[config.mk]
export PLATFORM = ihp-sg13g2
export DESIGN_NAME = fetch_pc_unit
export DESIGN_NICKNAME = d
export VERILOG_FILES = /design/src/rtl/fetch_pc_unit.sv
export SDC_FILE = /design/constraint.sdc
export NUM_CORES = 1
export LEC_CHECK = 0
export BUFFER_PORTS_ARGS = -buffer_cell sg13g2_buf_2
export CAP_MARGIN = 40
export CORE_MARGIN = 20
export CORE_UTILIZATION = 51
export DETAILED_ROUTE_END_ITERATION = 7
export HOLD_SLACK_MARGIN = 0.12
export PLACE_DENSITY = 0.91
export SLEW_MARGIN = 20
export SYNTH_ARGS = -nofsm -noshare
export SYNTH_HDL_FRONTEND = slang
export SYNTH_SLANG_ARGS = --single-unit
[constraint.sdc]
create_clock -name clk -period 2 [get_ports clk]
set_clock_uncertainty 0.15 [all_clocks]
set_input_delay 0.4 -clock clk [delete_from_list [all_inputs] [get_ports clk]]
set_output_delay 0.4 -clock clk [all_outputs]
set_load 0.02 [all_outputs]
[src/rtl/fetch_pc_unit.sv]
// fetch_pc_unit: instruction-fetch front end.
// Holds the PC, drives the imem address, selects the next PC
// (sequential / branch / jump / jump-register) and fills the IF/ID register
// with stall, flush and halt handling.
// Optional feature macro: FETCH_STEP_EN adds the i_step single-step input.
module fetch_pc_unit #(
    parameter int unsigned      NBITS       = 32,
    parameter logic [NBITS-1:0] RESET_PC    = '0,
    parameter int unsigned      PC_INC      = 4,
    parameter logic [5:0]       HALT_OPCODE = 6'b111111
) (
    input  logic             clk,
    input  logic             rst_n,
    input  logic             i_enable,
    input  logic             i_stall,
    input  logic             i_flush,
    input  logic [1:0]       i_pc_src,
    input  logic [NBITS-1:0] i_branch_target,
    input  logic [NBITS-1:0] i_jump_target,
    input  logic [NBITS-1:0] i_jr_target,
    input  logic [NBITS-1:0] i_instr,
    output logic [NBITS-1:0] o_pc,
    output logic [NBITS-1:0] o_pc_plus_inc,
    output logic [NBITS-1:0] o_ifid_instr,
    output logic [NBITS-1:0] o_ifid_pc_plus_inc,
    output logic             o_ifid_valid,
    output logic             o_halted
`ifdef FETCH_STEP_EN
    ,
    input  logic             i_step
`endif
);

    localparam logic [NBITS-1:0] PC_INC_W = NBITS'(PC_INC);

    typedef enum logic {
        RUN    = 1'b0,
        HALTED = 1'b1
    } state_t;

    state_t           state_q;
    logic [NBITS-1:0] pc_q;
    logic [NBITS-1:0] ifid_instr_q;
    logic [NBITS-1:0] ifid_ppi_q;
    logic             ifid_valid_q;
    logic             halted_q;

    logic [NBITS-1:0] pc_plus_inc;
    logic [NBITS-1:0] pc_d;
    logic             enable_term;
    logic             adv;
    logic             halt_fetch;

`ifdef FETCH_STEP_EN
    logic step_armed_q;

    assign enable_term = i_enable | (i_step & step_armed_q);

    // Step arming: disarm once a step has advanced fetch, re-arm when i_step drops
    always_ff @(posedge clk or negedge rst_n) begin
        if (!rst_n) begin
            step_armed_q <= 1'b1;
        end else if (!i_step) begin
            step_armed_q <= 1'b1;
        end else if (step_armed_q && adv) begin
            step_armed_q <= 1'b0;
        end
    end
`else
    assign enable_term = i_enable;
`endif

    assign pc_plus_inc = pc_q + PC_INC_W;
    assign adv         = (state_q == RUN) & enable_term & ~i_stall;
    assign halt_fetch  = adv & ~i_flush & (i_instr[31:26] == HALT_OPCODE);

    // Next-PC selection among sequential and redirect targets
    always_comb begin
        pc_d = pc_plus_inc;
        case (i_pc_src)
            2'b00:   pc_d = pc_plus_inc;
            2'b01:   pc_d = i_branch_target;
            2'b10:   pc_d = i_jump_target;
            default: pc_d = i_jr_target;
        endcase
    end

    // Fetch FSM: PC, IF/ID register and halt state, all registered
    always_ff @(posedge clk or negedge rst_n) begin
        if (!rst_n) begin
            state_q      <= RUN;
            pc_q         <= RESET_PC;
            ifid_instr_q <= '0;
            ifid_ppi_q   <= '0;
            ifid_valid_q <= 1'b0;
            halted_q     <= 1'b0;
        end else begin
            case (state_q)
                RUN: begin
                    // The halt word is captured but the PC stays on it
                    if (adv && !halt_fetch) begin
                        pc_q <= pc_d;
                    end
                    // Flush wins over both stall and advance for IF/ID
                    if (i_flush) begin
                        ifid_instr_q <= '0;
                        ifid_ppi_q   <= '0;
                        ifid_valid_q <= 1'b0;
                    end else if (adv) begin
                        ifid_instr_q <= i_instr;
                        ifid_ppi_q   <= pc_plus_inc;
                        ifid_valid_q <= 1'b1;
                    end
                    if (halt_fetch) begin
                        state_q  <= HALTED;
                        halted_q <= 1'b1;
                    end
                end
                HALTED: begin
                    ifid_instr_q <= '0;
                    ifid_ppi_q   <= '0;
                    ifid_valid_q <= 1'b0;
                    halted_q     <= 1'b1;
                end
                default: begin
                    state_q <= RUN;
                end
            endcase
        end
    end

    assign o_pc               = pc_q;
    assign o_pc_plus_inc      = pc_plus_inc;
    assign o_ifid_instr       = ifid_instr_q;
    assign o_ifid_pc_plus_inc = ifid_ppi_q;
    assign o_ifid_valid       = ifid_valid_q;
    assign o_halted           = halted_q;

endmodule

==> results of run 1 <==
-- metrics by stage --
step                cells  util, %
floorplan             701        -
global placement      998     65.9
detailed placement    998     65.9
CTS                  1085     73.0
global route         1126     75.8
finish               1126     75.8
-- where the power goes --
part	internal, uW	switching (uW)
Sequential	2940	154
Clock	1220	625
Combinational	618	811
Total	4780	1590
-- cell type report --
type | instances | area (um^2)
fill | 787 | 4920
sequential | 99 | 4880
multi-input combinational | 498 | 5210
inverter | 22 | 127
clock buffer | 17 | 749
timing repair buffer | 477 | 4390
clock inverter | 13 | 70.8
-- cell families after synthesis --
logic type / count (synthesis) / synth area share [%]
AND/OR/NAND/NOR: 280 / 22.8
flip-flops: 99 / 44.8
AO/OA/AOI/OAI: 159 / 14.5
multiplexers: 33 / 6.47
buffers and inverters: 104 / 7.92
XOR/XNOR: 26 / 3.48
-- cell usage after synthesis --
| cell type | count | share of area (%) |
|---|---|---|
| a21oi_1 | 75 | 6.3 |
| nor2_2 | 1 | 0.10 |
| nand4_1 | 30 | 3.0 |
| nand3b_1 | 9 | 1.1 |
| nand2b_1 | 11 | 0.92 |
| a221oi_1 | 7 | 0.94 |
| xor2_1 | 9 | 1.2 |
| nor2b_1 | 5 | 0.42 |
| or2_1 | 7 | 0.59 |
| mux2_2 | 1 | 0.18 |
| and3_1 | 7 | 0.82 |
| nand3_1 | 21 | 1.8 |
| or4_1 | 1 | 0.13 |
| and2_1 | 9 | 0.75 |
| and4_1 | 3 | 0.40 |
| mux4_1 | 5 | 1.8 |
| a22oi_1 | 18 | 1.8 |
| a21o_1 | 16 | 1.9 |
| dfrbpq_1 | 99 | 45 |
| xnor2_1 | 17 | 2.3 |
| mux2_1 | 27 | 4.5 |
| nand2_1 | 91 | 6.1 |
| nor4_1 | 8 | 0.80 |
| nor3_1 | 26 | 2.2 |
| inv_1 | 22 | 1.1 |
| buf_8 | 7 | 1.5 |
| nor4_2 | 2 | 0.40 |
| nor2_1 | 47 | 3.1 |
| buf_1 | 68 | 4.6 |
| buf_2 | 4 | 0.34 |
| o21ai_1 | 43 | 3.6 |
| or3_1 | 2 | 0.23 |
| buf_4 | 3 | 0.40 |
-- layer usage --
metal   track usage (%)  vias to the layer above
Metal5                0                        -
Metal4            0.591                        7
Metal3             18.9                      461
Metal2             31.8                     3353
Metal1                -                     3355
-- state kept, by name (all words and copies together) (netlist names) --
name                count
o_halted                1
o_ifid_pc_plus_inc     32
o_ifid_valid            1
o_ifid_instr           32
state_q                 1
o_pc                   32
-- repair_timing --
action                                  in CTS  in global routing
pin swaps                                   12                 28
gates resized for setup                     33                 38
gates cloned                                 0                  0
hold buffers                                 5                  4
endpoints found under the setup margin      20                 26
hold endpoints to repair                     5                  4
setup buffers                               52                 49
-- worst max-delay path: stages (launching register included) --
cell and delay [ns]:
dfrbpq_1 0.23, and3_1 0.17, and4_2 0.29, buf_8 0.11, buf_8 0.06, nand3_1 0.13, xor2_1 0.22, inv_1 0.09
buf_8 0.09
-- final timing paths --
kind                       slack (ns)                                  to  cells past startpoint                          from
min reg2reg                      0.15        o_ifid_instr[27]$_DFFE_PN0P_                      2  o_ifid_instr[27]$_DFFE_PN0P_
max reg2reg                     -0.12  o_ifid_pc_plus_inc[15]$_DFFE_PN0P_                     16           o_pc[8]$_DFFE_PN0P_
max                             -0.24                   o_pc_plus_inc[23]                      8           o_pc[8]$_DFFE_PN0P_
min in group asynchronous        0.19  o_ifid_pc_plus_inc[19]$_DFFE_PN0P_                      1                         rst_n
max in group asynchronous        0.92                 o_pc[7]$_DFFE_PN0P_                      3                         rst_n
min                              0.13        o_ifid_instr[10]$_DFFE_PN0P_                      3                   i_instr[10]
==> results.toml, run 1 <==
[grt]
grt_max_degree = 17
grt_usage_pct = 12.4
grt_pass1_wl_mm = 48.1
antenna_found_initial = 0
grt_overflow = 0
first_global_vias = 6580

[clocking]
htree_levels = 4
numCtsBuffers = 17
clockBufferDepth = 2
insertion_delay_ns = 0.30
cts.sinks = 99
clkTransAtPathRegs_ns = 0.03
tritoncts = "built"
cts_root_buf = "buf_8"

[routing]
wl_metal3_mm = 14.8
num_vias = 7176
highest_layer = "Metal5"
first_pass_iters = 5
drt-total-wl_mm = 35.9
metal2Wirelength_mm = 17.7
vias_per_cell = 6.37
drc = 0
wl_per_cell_um = 31.9
drtIter0Drc = 621
metal4_length_mm = 3.29
detail-route-antenna-nets = 0

[setup_path]
arrival_ns = 1.69
cp-end-kind = "output pin"
cp-start-kind = "flip-flop"
cp_data_required_time_ns = 1.45
worstPathMaxFanout = 5
worstSetupPathType = "flip-flop to output pin"

[place]
dp_slack_ns = 0.0488
dp_hpwl_mm = 25.1
place_area_mm2 = 0.0134
gp_congestion = 0.595
portBuffers = 264

[yosys]
ys_seq_elements = 99
ys_seq_area_share_pct = 44.8
syn_nets = 836
synthCells = 701
synth_cell_type_count = 33
syn_area_mm2 = 0.0108
yosysWarnings = 1
avgSynthCellArea_um2 = 15.4

[sta]
finalHoldViolations = 0
fanout_violations = 1
hold_slack_ns = 0.131
rsz0062_at_grt = "yes"
tns_ns = -2.12
worst_pin_slew_ns = 0.661
final.period_utilization_pct = 112
setup_slack_ns = -0.245
finalMaxSlewViolations = 0
max_freq_mhz = 445
setup_viol = 18
fin_crit_ns = 2.24
relSlewSlack_pct = 73.6

[power_and_ir_drop]
vdd_drop_max_mv = 9.28
p_leak_uw = 0.448
powerDensity_mw_per_mm2 = 413
p_total_uw = 6370

[die]
coreArea_mm2 = 0.0203
die_area_mm2 = 0.0345
initial_core_util_pct = 53.2
die_h_um = 186
io_pins = 265
die_w_um = 186
nWellTaps = 0
rows = 37

[job]
max_cap_viol_count = 0

[layout]
area_delta_synth_final_pct = 42.4
drive_gt1_share_pct = 30.9
nets = 1250
final_common_cell = "buf_2"
num_antenna_cells = 0
final_cell_mix = "buf_2 (268), buf_1 (174), nand2_1 (90), dfrbpq_1 (84), a21oi_1 (74)"
finalInstanceArea_mm2 = 0.0154

[outcome]
violations = "max-fanout violations, negative setup slack"
outcome = "finished, violations left"

[min_path]
hp-class = "input port to flip-flop"
Power figures use the tool's default switching activity.
==> run 2: changes to the inputs <==
Settings changed: CORE_UTILIZATION 51 to 49, PLACE_DENSITY 0.91 to 0.88.
==> results.toml, run 2 (synthesis gave the netlist of run 1 again) <==
[power_and_ir_drop]
cell_internal_pwr_uw = 4730
powerDensity_mw_per_mm2 = 410
clkPwrFrac_pct = 29.2
vdd_drop_max_mv = 8.29
p_sw_share_pct = 24.3
power_switching_uw = 1520
p_seq_share_pct = 49.0
p_leak_uw = 0.500
combPwrFrac_pct = 21.8
p_total_uw = 6250

[layout]
nFillCells = 974
drive_gt1_share_pct = 30.8
num_antenna_cells = 0
finalNonFillerCells = 1109
nets = 1233
seqCellArea_mm2 = 0.00487
final_common_cell = "buf_2"
utilization_pct = 71.4
area_delta_synth_final_pct = 40.5
multi_input_area_mm2 = 0.00521
final_cell_mix = "buf_2 (283), buf_1 (146), nand2_1 (89), dfrbpq_1 (88), a21oi_1 (75)"

[grt]
antenna_found_initial = 0
first_global_vias = 6534
grt_max_degree = 17
grt_overflow = 0
grt_pass1_wl_mm = 47.7
grt_usage_pct = 11.8

[routing]
wl_per_cell_um = 30.5
detail-route-antenna-nets = 0
vias_per_cell = 6.20
drc = 0
drtIter0Drc = 527
first_pass_iters = 5
drt-total-wl_mm = 33.8
num_vias = 6879

[setup_path]
arrival_ns = 1.52
crit_start = "o_pc[13]$_DFFE_PN0P_"
cp-start-kind = "flip-flop"
cp.depth = 7
r2r_end = "o_ifid_pc_plus_inc[26]$_DFFE_PN0P_"
crit_path_top_delay_cell = "or2_2"
crit_path_max_incr_delay_ns = 0.23
reg2reg_setup_slack_ns = -0.02
cp-end-kind = "output pin"
worstPathMaxFanout = 5
rr_startpoint = "o_pc[22]$_DFFE_PN0P_"
r2r_cells = 15
worstSetupPathType = "flip-flop to output pin"
cp_top_family = "simple AND/OR/NAND/NOR gates"
crit_buf_inv = 3
cp_cell_sequence = "nand4_1, or2_2, buf_1, nor3_2, xnor2_1, inv_1, buf_2"
cp_data_required_time_ns = 1.45

[die]
die_area_mm2 = 0.0356
coreArea_mm2 = 0.0213
rows = 38
die_w_um = 189
io_pins = 265
nWellTaps = 0
initial_core_util_pct = 50.8
die_h_um = 189

[min_path]
min-delay-start = "i_instr[29]"
hold_end = "o_ifid_instr[29]$_DFFE_PN0P_"
whs_path_depth = 3
hp-class = "input port to flip-flop"

[place]
portBuffers = 264
placed_cells = 1001
gp_congestion = 0.594
dp_hpwl_mm = 25.1
dp_slack_ns = 0.0926

[outcome]
violations = "max-fanout violations, negative setup slack"
outcome = "finished, violations left"

[clocking]
cts_root_buf = "buf_8"
cts.sinks = 99
tritoncts = "built"
numCtsBuffers = 17
htree_levels = 4
clockBufferDepth = 2
clkTransAtPathRegs_ns = 0.03
insertion_delay_ns = 0.30

[job]
max_cap_viol_count = 0

[sta]
fanout_violations = 1
max_freq_mhz = 482
worst_pin_slew_ns = 0.380
fin_crit_ns = 2.07
rsz0062_at_grt = "yes"
hold_slack_ns = 0.134
relSlewSlack_pct = 84.8
finalHoldViolations = 0
final.period_utilization_pct = 104
setup_slack_ns = -0.0735
setup_viol = 14
finalMaxSlewViolations = 0
==> run 2: timing repair <==
action / CTS / global route
setup endpoints to repair: 21 / 23
pin swaps: 14 / 24
hold endpoints to repair: 19 / 1
resized for setup: 31 / 29
setup buffers: 26 / 33
hold buffers: 19 / 1
==> run 2: layout make-up <==
| cell class | instances | share of cell area [%] |
|---|---|---|
| clock inverter | 13 | 0.465 |
| multi-input combinational | 498 | 34.3 |
| clock buffer | 17 | 4.92 |
| inverter | 22 | 0.799 |
| timing repair buffer | 460 | 27.6 |
| sequential | 99 | 32.0 |
==> run 2: worst max-delay path by stage <==
stage,endpoint,slack (ns)
floorplan,o_pc_plus_inc[31],0.05
global placement,o_pc_plus_inc[18],0.15
detailed placement,o_pc_plus_inc[20],0.09
CTS,o_pc_plus_inc[14],-0.03
global route,o_pc_plus_inc[26],-0.18
finish,o_pc_plus_inc[24],-0.07
==> run 2: per-stage QoR <==
step	setup TNS [ns]	area (um^2)
global route	-2.33	15200
global placement	0	13400
CTS	-0.0481	14800
floorplan	0	10800
detailed placement	0	13400
finish	-0.530	15200
==> run 2: tightest hold or removal path: stages <==
cell     delay, ns
buf_2         0.06
nand2_1       0.03
a21oi_1       0.05
==> run 2: power groups by stage <==
| stage | clock (uW) | combinational, uW | sequential, uW |
|---|---|---|---|
| floorplan | 0 | 622 | 3140 |
| global placement | 0 | 1190 | 3060 |
| detailed placement | 0 | 1210 | 3070 |
| CTS | 1830 | 1290 | 3050 |
| global route | 1920 | 1460 | 3070 |
| finish | 1830 | 1360 | 3060 |
==> run 2: layer usage <==
layer   part of all wire, %  wire, um  global-route usage (%)  vias up
Metal5                 0.14        49                       0        -
Metal4                  8.5      2870                    1.02        6
Metal3                   42     14200                    18.0      387
Metal2                   49     16700                    29.9     3163
Metal1                    -         -                       -     3323
==> run 3: changes to the inputs <==
Clock period 2 ns to 2.4 ns, I/O delays scaled along.
==> results.toml, run 3 (synthesis gave the netlist of run 1 again) <==
[die]
coreArea_mm2 = 0.0213
die_area_mm2 = 0.0356
die_h_um = 189
initial_core_util_pct = 50.8
die_w_um = 189
rows = 38
io_pins = 265
nWellTaps = 0

[setup_path]
cp.depth = 7
crit_path_top_delay_cell = "dfrbpq_1"
rr_startpoint = "o_pc[17]$_DFFE_PN0P_"
cp_top_family = "simple AND/OR/NAND/NOR gates"
crit_buf_inv = 3
cp-end-kind = "output pin"
worstSetupPathType = "flip-flop to output pin"
crit_top_cell = "buf_2"
cp_data_required_time_ns = 1.77
reg2reg_setup_slack_ns = 0.70
cp_cell_sequence = "nand4_1, buf_2, or2_2, nor4_2, xnor2_1, inv_1, buf_2"
r2r_end = "o_ifid_pc_plus_inc[31]$_DFFE_PN0P_"
crit_path_max_incr_delay_ns = 0.27
worstPathMaxFanout = 8
cp-start-kind = "flip-flop"
r2r_cells = 7
arrival_ns = 1.69

[clocking]
clkTransAtPathRegs_ns = 0.03
insertion_delay_ns = 0.29
cts.sinks = 99
cts_root_buf = "buf_8"
clockBufferDepth = 2
numCtsBuffers = 17
htree_levels = 4
tritoncts = "built"

[layout]
drive_gt1_share_pct = 30.0
nets = 1146
num_antenna_cells = 0
final_common_cell = "buf_2"
utilization_pct = 66.5
area_delta_synth_final_pct = 30.9
final_cell_mix = "buf_2 (275), dfrbpq_1 (96), buf_1 (96), nand2_1 (91), a21oi_1 (75)"

[power_and_ir_drop]
powerDensity_mw_per_mm2 = 358
vdd_drop_max_mv = 11.7
p_leak_uw = 0.544

[sta]
setup_viol = 0
finalHoldViolations = 0
fin_crit_ns = 2.32
finalMaxSlewViolations = 0
final.period_utilization_pct = 96.6
fanout_violations = 1
max_freq_mhz = 431
tns_ns = 0
worst_pin_slew_ns = 0.316
relSlewSlack_pct = 87.4
hold_slack_ns = 0.147

[grt]
grt_usage_pct = 11.2
use_metal4_pct = 0.748
grt_use_metal2_pct = 27.5
antenna_found_initial = 0
grt_pass1_wl_mm = 45.4
grt_use_metal3_pct = 17.7
grt_overflow = 0
grt_max_degree = 17
top_usage_layer = "Metal2"
first_global_vias = 6316

[routing]
wl_metal3_mm = 13.8
drt-total-wl_mm = 30.8
metal4_length_mm = 1.49
detail-route-antenna-nets = 0
drtIter0Drc = 325
num_vias = 6248
metal2Wirelength_mm = 15.5
drc = 0
wl_per_cell_um = 30.1
vias_per_cell = 6.11
first_pass_iters = 5

[job]
max_cap_viol_count = 0

[place]
dp_hpwl_mm = 25.3
gp_congestion = 0.591
portBuffers = 264

[outcome]
outcome = "finished, violations left"
violations = "max-fanout violations"

[min_path]
hp-class = "flip-flop to flip-flop"
whs_path_depth = 2
hold_end = "o_ifid_instr[22]$_DFFE_PN0P_"
min-delay-start = "o_ifid_instr[22]$_DFFE_PN0P_"
run 3: worst max-delay path by stage:
stage	start	endpoint	slack, ns
global placement	o_pc[3]$_DFFE_PN0P_	o_pc_plus_inc[25]	0.34
detailed placement	o_pc[17]$_DFFE_PN0P_	o_pc_plus_inc[26]	0.28
global route	o_pc[5]$_DFFE_PN0P_	o_pc_plus_inc[25]	-0.01
finish	o_pc[17]$_DFFE_PN0P_	o_pc_plus_inc[26]	0.08
CTS	o_pc[3]$_DFFE_PN0P_	o_pc_plus_inc[25]	0.01
floorplan	o_pc[3]$_DFFE_PN0P_	o_pc_plus_inc[31]	0.37
run 3: area by class of cell:
| cell class | count | area, um^2 |
|---|---|---|
| clock inverters | 13 | 70.8 |
| repair buffers | 373 | 3220 |
| fillers | 1056 | 7130 |
| flip-flops and latches | 99 | 4860 |
| clock buffers | 17 | 749 |
| inverters | 22 | 120 |
| multi-input cells | 498 | 5160 |
run 3: power breakdown:
group | internal, uW | switching (uW) | total, uW
logic | 395 | 579 | 973
clock network | 1010 | 515 | 1530
registers | 2440 | 134 | 2580
total | 3850 | 1230 | 5080
run 3: worst min-delay path: stages (launching register included):
cell and delay, ns:
dfrbpq_1 0.17, nand2_1 0.04, a21oi_1 0.05
run 3: what timing repair did:
action / CTS / global route
hold buffers: 0 / 0
setup buffers: 1 / 9
gates resized for setup: 2 / 10
endpoints found under the setup margin: 4 / 13
pin swaps: 0 / 6
run 3: per-layer routing:
layer,up-vias,part of all wire (%)
Metal2,2883,50
Metal4,0,4.8
Metal1,3154,-
Metal3,211,45
Metal5,-,0
run 3: stage by stage:
stage | total power, uW | worst slack (ns) | area [um^2] | instances
after floorplan | 3140 | 0.368 | 10800 | 701
after global placement | 3530 | 0.343 | 13200 | 982
after detailed placement | 3550 | 0.278 | 13200 | 982
after CTS | 5090 | 0.0119 | 14100 | 1013
after global routing | 5240 | -0.0142 | 14200 | 1022
final | 5080 | 0.0824 | 14200 | 1022
